`config.mk`:
```
export PLATFORM = asap7
export DESIGN_NAME = id_ex_pipe_reg_flat
export DESIGN_NICKNAME = d
export VERILOG_FILES = /design/src/rtl/mips_pipe_pkg.sv /design/src/rtl/id_ex_pipe_reg_if.sv /design/src/rtl/load_use_detect.sv /design/src/rtl/id_ex_pipe_reg.sv /design/src/flat_wrapper.sv
export SDC_FILE = /design/constraint.sdc
export NUM_CORES = 1
export LEC_CHECK = 0
export BUFFER_PORTS_ARGS = -buffer_cell BUFx3_ASAP7_75t_R
export CELL_PAD_IN_SITES_DETAIL_PLACEMENT = 0
export CELL_PAD_IN_SITES_GLOBAL_PLACEMENT = 1
export CORE_ASPECT_RATIO = 0.8
export CORE_MARGIN = 1.2
export CORE_UTILIZATION = 30
export CORNER = BC
export CTS_CLUSTER_DIAMETER = 50
export DETAILED_ROUTE_END_ITERATION = 10
export PLACE_DENSITY = 0.75
export SLEW_MARGIN = 20
export SYNTH_ARGS = -nofsm -noshare
export SYNTH_HDL_FRONTEND = slang
export SYNTH_SLANG_ARGS = --single-unit
export TNS_END_PERCENT = 20
```
`constraint.sdc`:
```
# times in ps, capacitances in fF
create_clock -name CLK -period 170 [get_ports CLK]
set_input_delay 17 -clock CLK [delete_from_list [all_inputs] [get_ports CLK]]
set_output_delay 17 -clock CLK [all_outputs]
set_load 2 [all_outputs]
```
`src/rtl/mips_pipe_pkg.sv`:
```
// mips_pipe_pkg: shared ID/EX encodings, FSM state and the bubble constant.
package mips_pipe_pkg;

    localparam logic [1:0] SEL_SHAMT_IMM = 2'b00;
    localparam logic [1:0] SEL_MEM       = 2'b01;
    localparam logic [1:0] SEL_EX        = 2'b10;
    localparam logic [1:0] SEL_REG       = 2'b11;

    typedef enum logic {ST_RUN, ST_BUBBLE} state_t;

    typedef struct packed {
        logic [4:0]  rs;
        logic [4:0]  rt;
        logic [4:0]  rw;
        logic        reg_write;
        logic        mem_read;
        logic        mem_write;
        logic        mem_to_reg;
        logic        use_shamt;
        logic        use_immed;
        logic [3:0]  alu_ctrl;
        logic [31:0] bus_a;
        logic [31:0] bus_b;
        logic [31:0] imm;
        logic [4:0]  shamt;
        logic [1:0]  alu_op_a;
        logic [1:0]  alu_op_b;
        logic        dmf_ex;
        logic        dmf_mem;
    } id_ex_t;

    localparam id_ex_t ID_EX_BUBBLE = '{alu_op_a: SEL_REG, alu_op_b: SEL_REG, default: '0};

endpackage

```
`src/rtl/id_ex_pipe_reg_if.sv`:
```
// id_ex_pipe_reg_if: decode-side inputs and execute-side outputs of the ID/EX register.
interface id_ex_pipe_reg_if;

    logic        Flush;
    logic [4:0]  ID_Rs, ID_Rt, ID_Rw;
    logic        ID_RegWrite, ID_MemRead, ID_MemWrite, ID_MemToReg, UseShamt, UseImmed;
    logic [3:0]  ID_ALUCtrl;
    logic [31:0] ID_BusA, ID_BusB, ID_Imm;
    logic [4:0]  ID_Shamt;
    logic [1:0]  AluOpCtrlA, AluOpCtrlB;
    logic        DataMemForwardCtrl_EX, DataMemForwardCtrl_MEM;
    logic        Stall;
    logic [4:0]  EX_Rs, EX_Rt, EX_Rw;
    logic        EX_RegWrite, EX_MemRead, EX_MemWrite, EX_MemToReg, EX_UseShamt, EX_UseImmed;
    logic [3:0]  EX_ALUCtrl;
    logic [31:0] EX_BusA, EX_BusB, EX_Imm;
    logic [4:0]  EX_Shamt;
    logic [1:0]  EX_AluOpCtrlA, EX_AluOpCtrlB;
    logic        EX_DataMemForwardCtrl_EX, EX_DataMemForwardCtrl_MEM;
    logic [31:0] StallCount, FlushCount;

    modport master (
        output Flush, ID_Rs, ID_Rt, ID_Rw, ID_RegWrite, ID_MemRead, ID_MemWrite, ID_MemToReg,
               UseShamt, UseImmed, ID_ALUCtrl, ID_BusA, ID_BusB, ID_Imm, ID_Shamt,
               AluOpCtrlA, AluOpCtrlB, DataMemForwardCtrl_EX, DataMemForwardCtrl_MEM,
        input  Stall, EX_Rs, EX_Rt, EX_Rw, EX_RegWrite, EX_MemRead, EX_MemWrite, EX_MemToReg,
               EX_UseShamt, EX_UseImmed, EX_ALUCtrl, EX_BusA, EX_BusB, EX_Imm, EX_Shamt,
               EX_AluOpCtrlA, EX_AluOpCtrlB, EX_DataMemForwardCtrl_EX, EX_DataMemForwardCtrl_MEM,
               StallCount, FlushCount
    );

    modport slave (
        input  Flush, ID_Rs, ID_Rt, ID_Rw, ID_RegWrite, ID_MemRead, ID_MemWrite, ID_MemToReg,
               UseShamt, UseImmed, ID_ALUCtrl, ID_BusA, ID_BusB, ID_Imm, ID_Shamt,
               AluOpCtrlA, AluOpCtrlB, DataMemForwardCtrl_EX, DataMemForwardCtrl_MEM,
        output Stall, EX_Rs, EX_Rt, EX_Rw, EX_RegWrite, EX_MemRead, EX_MemWrite, EX_MemToReg,
               EX_UseShamt, EX_UseImmed, EX_ALUCtrl, EX_BusA, EX_BusB, EX_Imm, EX_Shamt,
               EX_AluOpCtrlA, EX_AluOpCtrlB, EX_DataMemForwardCtrl_EX, EX_DataMemForwardCtrl_MEM,
               StallCount, FlushCount
    );

endinterface

```
`src/rtl/load_use_detect.sv`:
```
// load_use_detect: flags a load in EX whose destination feeds an ALU operand of the ID instruction.
module load_use_detect (
    input  logic [4:0] id_rs_i,
    input  logic [4:0] id_rt_i,
    input  logic       use_shamt_i,
    input  logic       use_immed_i,
    input  logic [4:0] ex_rw_i,
    input  logic       ex_mem_read_i,
    output logic       hazard_o
);

    // Store data through Rt is not an ALU operand; the MEM forwarding path covers it.
    assign hazard_o = ex_mem_read_i && (ex_rw_i != 5'd0) &&
                      ((!use_shamt_i && id_rs_i == ex_rw_i) || (!use_immed_i && id_rt_i == ex_rw_i));

endmodule

```
`src/rtl/id_ex_pipe_reg.sv`:
```
// id_ex_pipe_reg: ID/EX pipeline register with load-use bubble insertion and flush.
// Define ID_EX_PERF_CNT_EN to build the saturating stall/flush event counters.
module id_ex_pipe_reg
    import mips_pipe_pkg::*;
(
    input logic CLK,
    input logic Reset,
    id_ex_pipe_reg_if.slave bus
);

    id_ex_t id_s, ex_d, ex_q;
    state_t state_q;
    logic   hazard;

    assign id_s = {bus.ID_Rs, bus.ID_Rt, bus.ID_Rw, bus.ID_RegWrite, bus.ID_MemRead, bus.ID_MemWrite,
                   bus.ID_MemToReg, bus.UseShamt, bus.UseImmed, bus.ID_ALUCtrl, bus.ID_BusA,
                   bus.ID_BusB, bus.ID_Imm, bus.ID_Shamt, bus.AluOpCtrlA, bus.AluOpCtrlB,
                   bus.DataMemForwardCtrl_EX, bus.DataMemForwardCtrl_MEM};

    load_use_detect u_lud (
        .id_rs_i       (bus.ID_Rs),
        .id_rt_i       (bus.ID_Rt),
        .use_shamt_i   (bus.UseShamt),
        .use_immed_i   (bus.UseImmed),
        .ex_rw_i       (ex_q.rw),
        .ex_mem_read_i (ex_q.mem_read),
        .hazard_o      (hazard)
    );

    // Reset suppresses the stall so upstream never sees one during reset.
    assign bus.Stall = hazard && !bus.Flush && !Reset && state_q == ST_RUN;
    assign ex_d      = (bus.Flush || hazard) ? ID_EX_BUBBLE : id_s;

    always_ff @(posedge CLK) begin
        if (Reset) begin
            ex_q    <= ID_EX_BUBBLE;
            state_q <= ST_RUN;
        end else begin
            ex_q    <= ex_d;
            state_q <= bus.Stall ? ST_BUBBLE : ST_RUN;
        end
    end

    assign {bus.EX_Rs, bus.EX_Rt, bus.EX_Rw, bus.EX_RegWrite, bus.EX_MemRead, bus.EX_MemWrite,
            bus.EX_MemToReg, bus.EX_UseShamt, bus.EX_UseImmed, bus.EX_ALUCtrl, bus.EX_BusA,
            bus.EX_BusB, bus.EX_Imm, bus.EX_Shamt, bus.EX_AluOpCtrlA, bus.EX_AluOpCtrlB,
            bus.EX_DataMemForwardCtrl_EX, bus.EX_DataMemForwardCtrl_MEM} = ex_q;

    // A bubble clears EX_MemRead, so a load can never stall twice in a row.
    a_one_stall: assert property (@(posedge CLK) disable iff (Reset) state_q == ST_BUBBLE |-> !hazard);

`ifdef ID_EX_PERF_CNT_EN
    logic [31:0] stall_cnt_q, flush_cnt_q;

    always_ff @(posedge CLK) begin
        if (Reset) begin
            stall_cnt_q <= '0;
            flush_cnt_q <= '0;
        end else begin
            if (bus.Stall && ~&stall_cnt_q) stall_cnt_q <= stall_cnt_q + 32'd1;
            if (bus.Flush && ~&flush_cnt_q) flush_cnt_q <= flush_cnt_q + 32'd1;
        end
    end

    assign bus.StallCount = stall_cnt_q;
    assign bus.FlushCount = flush_cnt_q;
`else
    assign bus.StallCount = '0;
    assign bus.FlushCount = '0;
`endif

endmodule

```
`src/flat_wrapper.sv`:
```
// flat-port wrapper written by rule: the top's interface ports become plain ports
module id_ex_pipe_reg_flat import mips_pipe_pkg::*;
  (CLK, Reset, bus_Flush, bus_ID_Rs, bus_ID_Rt, bus_ID_Rw, bus_ID_RegWrite, bus_ID_MemRead, bus_ID_MemWrite, bus_ID_MemToReg, bus_UseShamt, bus_UseImmed, bus_ID_ALUCtrl, bus_ID_BusA, bus_ID_BusB, bus_ID_Imm, bus_ID_Shamt, bus_AluOpCtrlA, bus_AluOpCtrlB, bus_DataMemForwardCtrl_EX, bus_DataMemForwardCtrl_MEM, bus_Stall, bus_EX_Rs, bus_EX_Rt, bus_EX_Rw, bus_EX_RegWrite, bus_EX_MemRead, bus_EX_MemWrite, bus_EX_MemToReg, bus_EX_UseShamt, bus_EX_UseImmed, bus_EX_ALUCtrl, bus_EX_BusA, bus_EX_BusB, bus_EX_Imm, bus_EX_Shamt, bus_EX_AluOpCtrlA, bus_EX_AluOpCtrlB, bus_EX_DataMemForwardCtrl_EX, bus_EX_DataMemForwardCtrl_MEM, bus_StallCount, bus_FlushCount);
  id_ex_pipe_reg_if bus_i ();
  input logic CLK;
  input logic Reset;
  input wire logic [$bits(bus_i.Flush)-1:0] bus_Flush;
  input wire logic [$bits(bus_i.ID_Rs)-1:0] bus_ID_Rs;
  input wire logic [$bits(bus_i.ID_Rt)-1:0] bus_ID_Rt;
  input wire logic [$bits(bus_i.ID_Rw)-1:0] bus_ID_Rw;
  input wire logic [$bits(bus_i.ID_RegWrite)-1:0] bus_ID_RegWrite;
  input wire logic [$bits(bus_i.ID_MemRead)-1:0] bus_ID_MemRead;
  input wire logic [$bits(bus_i.ID_MemWrite)-1:0] bus_ID_MemWrite;
  input wire logic [$bits(bus_i.ID_MemToReg)-1:0] bus_ID_MemToReg;
  input wire logic [$bits(bus_i.UseShamt)-1:0] bus_UseShamt;
  input wire logic [$bits(bus_i.UseImmed)-1:0] bus_UseImmed;
  input wire logic [$bits(bus_i.ID_ALUCtrl)-1:0] bus_ID_ALUCtrl;
  input wire logic [$bits(bus_i.ID_BusA)-1:0] bus_ID_BusA;
  input wire logic [$bits(bus_i.ID_BusB)-1:0] bus_ID_BusB;
  input wire logic [$bits(bus_i.ID_Imm)-1:0] bus_ID_Imm;
  input wire logic [$bits(bus_i.ID_Shamt)-1:0] bus_ID_Shamt;
  input wire logic [$bits(bus_i.AluOpCtrlA)-1:0] bus_AluOpCtrlA;
  input wire logic [$bits(bus_i.AluOpCtrlB)-1:0] bus_AluOpCtrlB;
  input wire logic [$bits(bus_i.DataMemForwardCtrl_EX)-1:0] bus_DataMemForwardCtrl_EX;
  input wire logic [$bits(bus_i.DataMemForwardCtrl_MEM)-1:0] bus_DataMemForwardCtrl_MEM;
  output wire logic [$bits(bus_i.Stall)-1:0] bus_Stall;
  output wire logic [$bits(bus_i.EX_Rs)-1:0] bus_EX_Rs;
  output wire logic [$bits(bus_i.EX_Rt)-1:0] bus_EX_Rt;
  output wire logic [$bits(bus_i.EX_Rw)-1:0] bus_EX_Rw;
  output wire logic [$bits(bus_i.EX_RegWrite)-1:0] bus_EX_RegWrite;
  output wire logic [$bits(bus_i.EX_MemRead)-1:0] bus_EX_MemRead;
  output wire logic [$bits(bus_i.EX_MemWrite)-1:0] bus_EX_MemWrite;
  output wire logic [$bits(bus_i.EX_MemToReg)-1:0] bus_EX_MemToReg;
  output wire logic [$bits(bus_i.EX_UseShamt)-1:0] bus_EX_UseShamt;
  output wire logic [$bits(bus_i.EX_UseImmed)-1:0] bus_EX_UseImmed;
  output wire logic [$bits(bus_i.EX_ALUCtrl)-1:0] bus_EX_ALUCtrl;
  output wire logic [$bits(bus_i.EX_BusA)-1:0] bus_EX_BusA;
  output wire logic [$bits(bus_i.EX_BusB)-1:0] bus_EX_BusB;
  output wire logic [$bits(bus_i.EX_Imm)-1:0] bus_EX_Imm;
  output wire logic [$bits(bus_i.EX_Shamt)-1:0] bus_EX_Shamt;
  output wire logic [$bits(bus_i.EX_AluOpCtrlA)-1:0] bus_EX_AluOpCtrlA;
  output wire logic [$bits(bus_i.EX_AluOpCtrlB)-1:0] bus_EX_AluOpCtrlB;
  output wire logic [$bits(bus_i.EX_DataMemForwardCtrl_EX)-1:0] bus_EX_DataMemForwardCtrl_EX;
  output wire logic [$bits(bus_i.EX_DataMemForwardCtrl_MEM)-1:0] bus_EX_DataMemForwardCtrl_MEM;
  output wire logic [$bits(bus_i.StallCount)-1:0] bus_StallCount;
  output wire logic [$bits(bus_i.FlushCount)-1:0] bus_FlushCount;
  assign bus_i.Flush = bus_Flush;
  assign bus_i.ID_Rs = bus_ID_Rs;
  assign bus_i.ID_Rt = bus_ID_Rt;
  assign bus_i.ID_Rw = bus_ID_Rw;
  assign bus_i.ID_RegWrite = bus_ID_RegWrite;
  assign bus_i.ID_MemRead = bus_ID_MemRead;
  assign bus_i.ID_MemWrite = bus_ID_MemWrite;
  assign bus_i.ID_MemToReg = bus_ID_MemToReg;
  assign bus_i.UseShamt = bus_UseShamt;
  assign bus_i.UseImmed = bus_UseImmed;
  assign bus_i.ID_ALUCtrl = bus_ID_ALUCtrl;
  assign bus_i.ID_BusA = bus_ID_BusA;
  assign bus_i.ID_BusB = bus_ID_BusB;
  assign bus_i.ID_Imm = bus_ID_Imm;
  assign bus_i.ID_Shamt = bus_ID_Shamt;
  assign bus_i.AluOpCtrlA = bus_AluOpCtrlA;
  assign bus_i.AluOpCtrlB = bus_AluOpCtrlB;
  assign bus_i.DataMemForwardCtrl_EX = bus_DataMemForwardCtrl_EX;
  assign bus_i.DataMemForwardCtrl_MEM = bus_DataMemForwardCtrl_MEM;
  assign bus_Stall = bus_i.Stall;
  assign bus_EX_Rs = bus_i.EX_Rs;
  assign bus_EX_Rt = bus_i.EX_Rt;
  assign bus_EX_Rw = bus_i.EX_Rw;
  assign bus_EX_RegWrite = bus_i.EX_RegWrite;
  assign bus_EX_MemRead = bus_i.EX_MemRead;
  assign bus_EX_MemWrite = bus_i.EX_MemWrite;
  assign bus_EX_MemToReg = bus_i.EX_MemToReg;
  assign bus_EX_UseShamt = bus_i.EX_UseShamt;
  assign bus_EX_UseImmed = bus_i.EX_UseImmed;
  assign bus_EX_ALUCtrl = bus_i.EX_ALUCtrl;
  assign bus_EX_BusA = bus_i.EX_BusA;
  assign bus_EX_BusB = bus_i.EX_BusB;
  assign bus_EX_Imm = bus_i.EX_Imm;
  assign bus_EX_Shamt = bus_i.EX_Shamt;
  assign bus_EX_AluOpCtrlA = bus_i.EX_AluOpCtrlA;
  assign bus_EX_AluOpCtrlB = bus_i.EX_AluOpCtrlB;
  assign bus_EX_DataMemForwardCtrl_EX = bus_i.EX_DataMemForwardCtrl_EX;
  assign bus_EX_DataMemForwardCtrl_MEM = bus_i.EX_DataMemForwardCtrl_MEM;
  assign bus_StallCount = bus_i.StallCount;
  assign bus_FlushCount = bus_i.FlushCount;
  id_ex_pipe_reg u_core (.CLK(CLK), .Reset(Reset), .bus(bus_i));
endmodule
```
==> results of run 1 <==
## cell usage in the layout, fill, tap and decap left out
cell and n:
BUFx4 1, INVx6 2, NOR2x2 1, AND4x1 5, AOI21x1 1, DFFHQNx2 1
AOI22x1 1, INVx3 1, AO22x2 1, BUFx2 354, BUFx24 2, OA211x2 128
TIELOx1 64, BUFx6f 23, AO21x1 4, BUFx4f 2, BUFx12f 2, OR3x1 4
XOR2x2 8, INVx1 132, BUFx3 284, INVx5 2, AO21x2 1, NOR2x1 2
XNOR2x2 2, BUFx12 5, BUFx10 16, DFFHQNx1 132
## tightest hold or removal path, stage by stage
cell	delay [ps]
BUFx2	11
BUFx3	11
BUFx2	12
OA211x2	24
## synthesized netlist by cell type
master / n
DFFHQNx1: 133
INVx1: 132
OA211x2: 128
BUFx2: 92
BUFx6f: 13
XOR2x2: 8
AND4x1: 5
AO21x1: 5
OR3x1: 4
NOR2x1: 3
XNOR2x2: 2
AO22x1: 1
AOI21x1: 1
AOI22x1: 1
BUFx3: 1
TIELOx1: 1
## cell type report
cell class | count | area [µm²]
Tie cell | 64 | 2.80
Tap cell | 100 | 2.92
Sequential cell | 133 | 38.8
Clock buffer | 26 | 5.64
Fill cell | 1054 | 103
Timing Repair Buffer | 663 | 54.5
Multi-Input combinational cell | 158 | 18.6
Inverter | 132 | 5.77
Clock inverter | 5 | 0.510
## registers in the layout, summed over array words and instances (netlist names)
name and count:
u_core.bus.EX_Rw 5, u_core.bus.EX_ALUCtrl 4, u_core.bus.EX_BusB 32, u_core.bus.EX_AluOpCtrlA 2, u_core.bus.EX_UseShamt 1, u_core.bus.EX_RegWrite 1
u_core.bus.EX_MemWrite 1, u_core.bus.EX_Shamt 5, u_core.bus.EX_BusA 32, u_core.bus.EX_MemToReg 1, u_core.bus.EX_Rt 5, u_core.bus.EX_Imm 32
u_core.bus.EX_UseImmed 1, u_core.bus.EX_DataMemForwardCtrl_MEM 1, u_core.bus.EX_DataMemForwardCtrl_EX 1, u_core.state_q 1, u_core.bus.EX_Rs 5, u_core.bus.EX_MemRead 1
u_core.bus.EX_AluOpCtrlB 2
## report_power, final
group	total [W]	internal (W)	switching, W
Clock	0.00147	0.000957	0.000510
Combinational	0.000573	0.000360	0.000212
Sequential	0.00124	0.00123	0.0000152
## cells by family (layout without fill, tap and decap cells)
group,Yosys count,count (layout),share of synthesized area
buffers and inverters,238,826,0.202
AOI/OAI and AO/OA,136,136,0.220
DFF,133,133,0.540
and+or+nand+nor,12,12,0.0156
xor gates and xnor gates,10,10,0.0223
other,1,64,0.000609
## worst max-delay path by stage
stage	start	end	slack [ps]
floorplan	u_core.bus.EX_Rw[3]$_SDFF_PP0_	u_core.bus.EX_BusB[30]$_SDFF_PP0_	-8
global placement	u_core.bus.EX_Rw[4]$_SDFF_PP0_	u_core.bus.EX_BusA[9]$_SDFF_PP0_	-19
detailed placement	u_core.bus.EX_Rw[0]$_SDFF_PP0_	u_core.bus.EX_BusA[8]$_SDFF_PP0_	-21
CTS	u_core.bus.EX_Rw[0]$_SDFF_PP0_	bus_Stall	-70
global route	u_core.bus.EX_Rw[4]$_SDFF_PP0_	bus_Stall	-72
finish	u_core.bus.EX_Rw[4]$_SDFF_PP0_	bus_Stall	-65
## stage by stage
stage / setup WS [ps] / hold WS [ps] / area [µm²] / total power (W)
after floorplan: -8.36 / 30.9 / 74.5 / 0.00149
after global placement: -19.4 / 35.9 / 95.8 / 0.00165
after detailed placement: -21.2 / 35.7 / 95.8 / 0.00165
after CTS: -69.5 / -23.5 / 116 / 0.00320
after global routing: -72.1 / 0.0181 / 130 / 0.00336
final: -65.4 / 2.73 / 130 / 0.00328
## per-layer routing
metal / vias up / track usage / wire length [µm]
M1: 2855 / - / -
M2: 3514 / 0.139 / 774
M3: 556 / 0.142 / 1070
M4: 195 / 0.0632 / 304
M5: 0 / 0.0458 / 205
M6: 0 / 0 / 0
M7: - / 0 / 0
## what timing repair did
action	in CTS	in global routing
hold buffers	186	168
resized for setup	12	12
pin swaps	73	29
setup endpoints to repair	130	131
endpoints found under the hold margin	132	115
setup buffers	2	4
cloned	2	4
==> flow_summary.json, run 1 <==
{
  "status": "complete, but fails checks",
  "violations": "setup timing",
  "cts_made_buffers": 17,
  "max-slew-margin-rel": 0.819,
  "yosys_warnings": 1,
  "io_buffers": 267,
  "drt-initial-drc-count": 236,
  "rrSetupSlack_ps": -38,
  "r2r-end": "u_core.bus.EX_Shamt[4]$_SDFF_PP0_",
  "nets": 1304,
  "synth_top_area_frac": 0.540,
  "fin_crit_ps": 235,
  "ir_drop_mv": 9.57,
  "clock_path_buffers": 2,
  "detail_route.wirelength_mm": 2.35,
  "crit_family": "flip-flops",
  "cts.htree.levels": 4,
  "hold_path.class": "in2reg",
  "ios": 332,
  "gr-usage-all-layers": 0.0782,
  "placed_cells": 885,
  "diodes": 0,
  "grt_pass1_vias": 6138,
  "drv_slew": 0,
  "antenna_left": 0,
  "clk_pin_slew_ps": 11,
  "synthTopCellsByArea": "DFFHQNx1 54%, OA211x2 21%, BUFx2 9.3%",
  "synth-seq-cells": 133,
  "crit_path_start_kind": "flip-flop",
  "reg2reg_from": "u_core.bus.EX_Rw[4]$_SDFF_PP0_",
  "post_layout_nonfiller_instances": 1281,
  "fin_crit_sh": 1.38,
  "vias": 7120,
  "fp.dieW_um": 19.7,
  "end_kind": "output port",
  "crit_top_cell": "AND4x1",
  "fmax_ghz": 4.25,
  "dpl.hpwl_mm": 1.55,
  "rows": 50,
  "synth_area_leader_cell": "DFFHQNx1",
  "critical-path-max-stage-delay_ps": 47,
  "p_leak_nw": 85.5,
  "grt_pass1_wl_mm": 3.13,
  "setup_tns_ps": -4015,
  "path_buf_inv": 1,
  "fin_skew_ps": 3.19,
  "syn_to_final_growth_pct": 80.5,
  "min_to": "u_core.bus.EX_DataMemForwardCtrl_EX$_SDFF_PP0_",
  "rsz0062_at_grt": "true",
  "setup_slack_ps": -65.4,
  "die_height_um": 16.2,
  "hold_path_depth": 4,
  "core_um2": 233,
  "drive_gt1_frac": 0.708,
  "tightestPinTransition_ps": 58.1,
  "syn_avg_cell_area_um2": 0.135,
  "ys_seq_area_frac": 0.540,
  "cts_root_buf": "BUFx4",
  "min-delay-start": "bus_DataMemForwardCtrl_EX",
  "fin_util": 0.557,
  "netlist_area_um2": 71.8,
  "path_cells": "XOR2x2 -> AND4x1 -> AO22x2 -> AND4x1 -> BUFx3",
  "clock-sinks": 133,
  "start_util": 0.309,
  "drv_cap": 0,
  "worstPathMaxFanout": 4,
  "hold_violations": 0,
  "place_congestion": 0.538,
  "first_pass_iters": 4,
  "drc": 0,
  "clk_latency_ps": 61,
  "critPathRequiredTime_ps": 153,
  "tritoncts": "built",
  "slowest_stage": "DFFHQNx1",
  "wire_per_inst_um": 1.84,
  "gr-total-overflow": 0,
  "reg2regPathDepth": 6,
  "synth_cell_type_count": 16,
  "die-area_um2": 320,
  "viasPerCell": 5.56,
  "grt_max_degree": 46,
  "crit_arrival_ps": 218,
  "cp.depth": 5,
  "setup_viol": 129,
  "p_per_area_mw_per_mm2": 25300,
  "synth_cells": 530,
  "critPathKind": "reg2out"
}
(Power assumes the default switching activity.)
==> run 2: changes to the inputs <==
--- a/config.mk
+++ b/config.mk
@@ -10,11 +10,12 @@
 export CELL_PAD_IN_SITES_GLOBAL_PLACEMENT = 1
 export CORE_ASPECT_RATIO = 0.8
 export CORE_MARGIN = 1.2
-export CORE_UTILIZATION = 30
+export CORE_UTILIZATION = 31
 export CORNER = BC
+export CTS_BUF_LIST = BUFx4_ASAP7_75t_R
 export CTS_CLUSTER_DIAMETER = 50
 export DETAILED_ROUTE_END_ITERATION = 10
-export PLACE_DENSITY = 0.75
+export PLACE_DENSITY = 0.77
 export SLEW_MARGIN = 20
 export SYNTH_ARGS = -nofsm -noshare
 export SYNTH_HDL_FRONTEND = slang
==> flow_summary.json, run 2 (synthesized netlist as in run 1, its figures left out) <==
{
  "status": "complete, but fails checks",
  "violations": "setup timing",
  "postPlaceCellArea_um2": 95.5,
  "gr-total-overflow": 0,
  "setup_tns_ps": -3654,
  "clock_path_buffers": 2,
  "place_congestion": 0.549,
  "wire_per_inst_um": 1.88,
  "vias": 6702,
  "crit_path_start_kind": "flip-flop",
  "grt.busiest_layer": "M3",
  "path_cells": "XOR2x2 -> AND4x1 -> AO22x2 -> AND4x1 -> BUFx3",
  "grtUsagem2": 0.147,
  "fmax_ghz": 4.36,
  "io_buffers": 267,
  "cts_root_buf": "BUFx4",
  "p_leak_nw": 79.4,
  "cts.htree.levels": 4,
  "fin_skew_ps": 5.66,
  "fin_util": 0.538,
  "critical-path-max-stage-delay_ps": 48,
  "r2r-end": "u_core.bus.EX_BusA[14]$_SDFF_PP0_",
  "clk_pin_slew_ps": 18,
  "clk_latency_ps": 56,
  "reg2regPathDepth": 8,
  "hold_path.class": "in2reg",
  "fp.dieW_um": 19.4,
  "power_w": 0.00254,
  "drive_gt1_frac": 0.687,
  "grt_pass1_wl_mm": 3.20,
  "core_um2": 224,
  "ios": 332,
  "crit_top_cell": "AND4x1",
  "grt_pass1_vias": 6208,
  "fin_crit_sh": 1.35,
  "drv_slew": 0,
  "worstPathMaxFanout": 3,
  "syn_to_final_growth_pct": 68.3,
  "path_buf_inv": 1,
  "grt_max_degree": 72,
  "max-slew-margin-rel": 0.730,
  "fin_crit_ps": 229,
  "hold_violations": 0,
  "slowest_stage": "DFFHQNx2",
  "cp.depth": 5,
  "die-area_um2": 311,
  "diodes": 0,
  "fill_cells": 1049,
  "ir_drop_mv": 6.10,
  "start_util": 0.320,
  "tightestPinTransition_ps": 86.5,
  "worstSetupEndpoint": "bus_Stall",
  "cp-startpoint": "u_core.bus.EX_Rw[3]$_SDFF_PP0_",
  "drc": 0,
  "mostFrequentLayoutCells": "283 x BUFx3, 272 x BUFx2, 132 x INVx1, 132 x DFFHQNx1, 128 x OA211x2",
  "grtUsagem3": 0.151,
  "viasPerCell": 5.59,
  "crit_family": "flip-flops",
  "cts_made_buffers": 17,
  "grtUsagem4": 0.0634,
  "reg2reg_from": "u_core.bus.EX_Rw[4]$_SDFF_PP0_",
  "design_area_um2": 121,
  "antenna_left": 0,
  "nets": 1223,
  "detail_route.wirelength_mm": 2.26,
  "p_per_area_mw_per_mm2": 21100,
  "crit_arrival_ps": 212,
  "clock-sinks": 133,
  "setup_viol": 129,
  "drt-initial-drc-count": 223,
  "drv_cap": 0,
  "end_kind": "output port",
  "critPathKind": "reg2out",
  "setup_slack_ps": -59.4,
  "gr-usage-all-layers": 0.0817,
  "rows": 49,
  "die_height_um": 16.0,
  "tritoncts": "built",
  "critPathRequiredTime_ps": 153,
  "first_pass_iters": 5,
  "final_common_cell": "BUFx3",
  "rrSetupSlack_ps": -39,
  "dpl.hpwl_mm": 1.54,
  "rsz0062_at_grt": "true"
}
run 2: cell count changes in the layout (fill, tap and decap cells not counted), sizes merged:
cell  before  now
BUF      689  601
INV      137  145
run 2: report_power, final:
part | internal, W | switching (W) | total [W]
logic | 0.000331 | 0.000201 | 0.000533
clock network | 0.000307 | 0.000469 | 0.000776
registers | 0.00122 | 0.0000154 | 0.00123
total | 0.00186 | 0.000685 | 0.00254
run 2: worst min-delay path by stage:
stage,cells past startpoint,startpoint,end,slack [ps]
finish,4,bus_ID_Imm[24],u_core.bus.EX_Imm[24]$_SDFF_PP0_,5
global route,4,bus_ID_Imm[23],u_core.bus.EX_Imm[23]$_SDFF_PP0_,0.3
CTS,2,bus_ID_Imm[19],u_core.bus.EX_Imm[19]$_SDFF_PP0_,-19
detailed placement,1,u_core.state_q$_SDFF_PP0_,u_core.state_q$_SDFF_PP0_,36
global placement,1,u_core.state_q$_SDFF_PP0_,u_core.state_q$_SDFF_PP0_,36
floorplan,1,bus_ID_ALUCtrl[0],u_core.bus.EX_ALUCtrl[0]$_SDFF_PP0_,31
run 2: area by class of cell:
class | instances | area, µm² | area share
inverter | 132 | 5.77 | 0.0478
clock buffer | 19 | 1.94 | 0.0161
sequential | 133 | 38.8 | 0.321
timing repair buffer | 582 | 49.0 | 0.406
tie | 64 | 2.80 | 0.0232
multi-input combinational | 158 | 18.6 | 0.154
clock inverter | 13 | 1.04 | 0.00857
tap | 98 | 2.86 | 0.0237
run 2: worst min-delay path, cell delays in order:
cell     delay [ps]
BUFx2            11
BUFx3            11
BUFx2            12
OA211x2          24
run 2: metrics by stage:
step / instances / hold slack, ps / setup slack [ps]
after global routing: 1199 / 0.275 / -67.6
after floorplan: 593 / 30.9 / -8.36
after global placement: 880 / 35.7 / -17.2
after detailed placement: 880 / 35.6 / -18.3
final: 1199 / 5.22 / -59.4
after CTS: 1106 / -18.9 / -63.6
run 2: routing by layer:
| layer | wire length [µm] | share of wire | up-vias |
|---|---|---|---|
| M7 | 0 | 0 | - |
| M6 | 0 | 0 | 0 |
| M5 | 182 | 0.081 | 0 |
| M4 | 299 | 0.13 | 201 |
| M3 | 1020 | 0.45 | 577 |
| M2 | 756 | 0.34 | 3230 |
| M1 | - | - | 2694 |
run 2: timing repair:
action                                 CTS  global route
gates resized for setup                 20             8
setup buffers                            3             6
setup endpoints to repair              129           130
hold buffers                           186            86
endpoints found under the hold margin  132            43
gates cloned                             5             2
pin swaps                               10             6
==> run 3: changes to the inputs <==
--- a/config.mk
+++ b/config.mk
@@ -5,17 +5,19 @@
 export SDC_FILE = /design/constraint.sdc
 export NUM_CORES = 1
 export LEC_CHECK = 0
+export ABC_AREA = 1
 export BUFFER_PORTS_ARGS = -buffer_cell BUFx3_ASAP7_75t_R
 export CELL_PAD_IN_SITES_DETAIL_PLACEMENT = 0
 export CELL_PAD_IN_SITES_GLOBAL_PLACEMENT = 1
 export CORE_ASPECT_RATIO = 0.8
 export CORE_MARGIN = 1.2
-export CORE_UTILIZATION = 31
+export CORE_UTILIZATION = 36
 export CORNER = BC
 export CTS_BUF_LIST = BUFx4_ASAP7_75t_R
 export CTS_CLUSTER_DIAMETER = 50
 export DETAILED_ROUTE_END_ITERATION = 10
-export PLACE_DENSITY = 0.77
+export PLACE_DENSITY = 0.78
+export SKIP_CTS_REPAIR_TIMING = 1
 export SLEW_MARGIN = 20
 export SYNTH_ARGS = -nofsm -noshare
 export SYNTH_HDL_FRONTEND = slang
==> flow_summary.json, run 3 <==
{
  "status": "complete, but fails checks",
  "violations": "hold timing, setup timing",
  "vias": 6526,
  "drv_cap": 0,
  "netlist_area_um2": 102,
  "critPathKind": "reg2out",
  "hold_violations": 61,
  "whs_ps": -21.7,
  "path_cells": "BUFx3 -> AND2x2 -> AO21x1 -> BUFx3 -> INVx2 -> OAI21x1 -> NOR2x1 -> BUFx3",
  "ys_seq_area_frac": 0.382,
  "gr-usage-all-layers": 0.0676,
  "fp.dieW_um": 21.2,
  "fin_crit_sh": 1.33,
  "start_util": 0.365,
  "fmax_ghz": 4.41,
  "rsz0062_at_grt": "true",
  "cts_root_buf": "BUFx4",
  "critical-path-max-stage-delay_ps": 50,
  "p_per_area_mw_per_mm2": 17600,
  "critPathRequiredTime_ps": 153,
  "ir_drop_mv": 6.14,
  "mostFrequentLayoutCells": "305 x BUFx3, 262 x INVx1, 225 x BUFx2",
  "synth_cells": 663,
  "reg2regPathDepth": 9,
  "tritoncts": "built",
  "clk_latency_ps": 55,
  "die_height_um": 17.4,
  "io_buffers": 267,
  "core_um2": 278,
  "path_buf_inv": 4,
  "crit_family": "buffers and inverters",
  "place_congestion": 0.541,
  "syn_to_final_growth_pct": 48.5,
  "final_common_cell": "BUFx3",
  "setup_slack_ps": -56.8,
  "synth.most_common_cell": "INVx1",
  "yosys_warnings": 1,
  "crit_arrival_ps": 210,
  "crit_top_cell": "BUFx3",
  "synth_area_leader_cell": "DFFHQNx1",
  "worstPathMaxFanout": 4,
  "clk_pin_slew_ps": 18,
  "rrSetupSlack_ps": -43,
  "first_pass_iters": 4,
  "synth_cell_type_count": 21,
  "rows": 55,
  "gr-total-overflow": 0,
  "crit_path_start_kind": "flip-flop",
  "synthTopCellsByCount": "266 x INVx1, 133 x DFFHQNx1, 120 x NOR3x2, 65 x BUFx2",
  "cts_made_buffers": 17,
  "drc": 0,
  "synthTopCellsByArea": "DFFHQNx1 38%, NOR3x2 34%, INVx1 11%",
  "clock_path_buffers": 2,
  "syn_avg_cell_area_um2": 0.153,
  "worstSetupEndpoint": "bus_Stall",
  "cp-startpoint": "u_core.bus.EX_Rw[4]$_SDFF_PP0_",
  "antenna_left": 0,
  "drive_gt1_frac": 0.599,
  "r2r-end": "u_core.bus.EX_Imm[24]$_SDFF_PP0_",
  "die-area_um2": 369,
  "synth_top_area_frac": 0.382,
  "drv_slew": 0,
  "grt_pass1_wl_mm": 3.07,
  "tightestPinTransition_ps": 84.3,
  "end_kind": "output port",
  "nets": 1350,
  "wire_per_inst_um": 1.69,
  "dpl.hpwl_mm": 1.70,
  "setup_tns_ps": -4095,
  "hold_path.class": "in2reg",
  "detail_route.wirelength_mm": 2.26,
  "synth-seq-cells": 133,
  "diodes": 0,
  "setup_viol": 134,
  "clock-sinks": 133,
  "pre_cts_slack_ps": -26.1,
  "viasPerCell": 4.88,
  "max-slew-margin-rel": 0.737,
  "synthFlopType": "DFFHQNx1",
  "p_leak_nw": 89.4,
  "reg2reg_from": "u_core.bus.EX_Rw[2]$_SDFF_PP0_",
  "ios": 332,
  "cp.depth": 8,
  "fin_skew_ps": 3.17,
  "grt_pass1_vias": 5697,
  "synthArstFlopShare": 0,
  "slowest_stage": "DFFHQNx2",
  "grt_max_degree": 24,
  "drt-initial-drc-count": 46,
  "fin_crit_ps": 227,
  "cts.htree.levels": 4
}
==> run 3: cell types whose count changed in the layout (fill, tap and decap cells not counted), moves of 8 or more <==
cell / delta
OA211x2: -128
BUFx2: -47
INVx1: +130
BUFx3: +22
NOR3x1: +9
NAND2x1: +8
NOR3x2: +121
==> run 3: through the flow <==
step	total power [W]	instance area, µm²	cells	hold slack [ps]	util
after floorplan	0.00163	104	726	19.3	-
after global placement	0.00181	128	1065	30.8	0.461
after detailed placement	0.00181	128	1065	31.2	0.461
after CTS	0.00256	131	1097	-32.4	0.471
after global routing	0.00275	151	1338	-26.3	0.543
final	0.00266	151	1338	-21.7	0.543
==> run 3: metal layers <==
metal  vias to the layer above  wire, µm  global-route usage
M7                           -         0                   0
M6                           0         0                   0
M5                           2       180              0.0412
M4                         212       339              0.0612
M3                         477       989               0.107
M2                        3135       748               0.131
M1                        2700         -                   -
==> run 3: worst min-delay path, cell delays in order <==
cell and delay [ps]:
BUFx3 10, INVx1 9, NOR3x2 10
==> run 3: worst min path at each step <==
stage,cells after the start,slack (ps),end,from
global route,3,-26,u_core.bus.EX_Imm[15]$_SDFF_PP0_,bus_ID_Imm[15]
finish,3,-22,u_core.bus.EX_DataMemForwardCtrl_EX$_SDFF_PP0_,bus_DataMemForwardCtrl_EX
global placement,3,31,u_core.bus.EX_AluOpCtrlB[1]$_SDFF_PP1_,bus_AluOpCtrlB[1]
floorplan,2,19,u_core.bus.EX_AluOpCtrlA[0]$_SDFF_PP1_,bus_AluOpCtrlA[0]
CTS,3,-32,u_core.bus.EX_AluOpCtrlB[0]$_SDFF_PP1_,bus_AluOpCtrlB[0]
detailed placement,3,31,u_core.bus.EX_AluOpCtrlB[0]$_SDFF_PP1_,bus_AluOpCtrlB[0]
==> run 3: kinds of logic (layout without fill, tap and decap cells) <==
family	count (synthesis)	in the layout	synth area share
buffers and inverters	359	861	0.208
AND/OR/NAND/NOR	152	152	0.383
flip-flops	133	133	0.382
XOR/XNOR	15	15	0.0244
AO/OA/AOI/OAI	3	3	0.00316
other	1	64	0.000430
==> run 3: where the power goes <==
part / internal (W) / leakage [nW] / total (W) / switching [W]
Combinational: 0.000357 / 65.6 / 0.000657 / 0.000300
Clock: 0.000294 / 2.12 / 0.000772 / 0.000478
Sequential: 0.00122 / 21.7 / 0.00123 / 0.0000163
Total: 0.00187 / 89.4 / 0.00266 / 0.000795
==> run 3: cell type report <==
class,count,area (µm²)
Tie cell,64,2.80
Clock buffer,18,1.84
Clock inverter,14,1.08
Multi-Input combinational cell,170,41.8
Inverter,267,11.8
Tap cell,110,3.21
Sequential cell,133,38.9
Timing Repair Buffer,562,49.6
Fill cell,1262,127
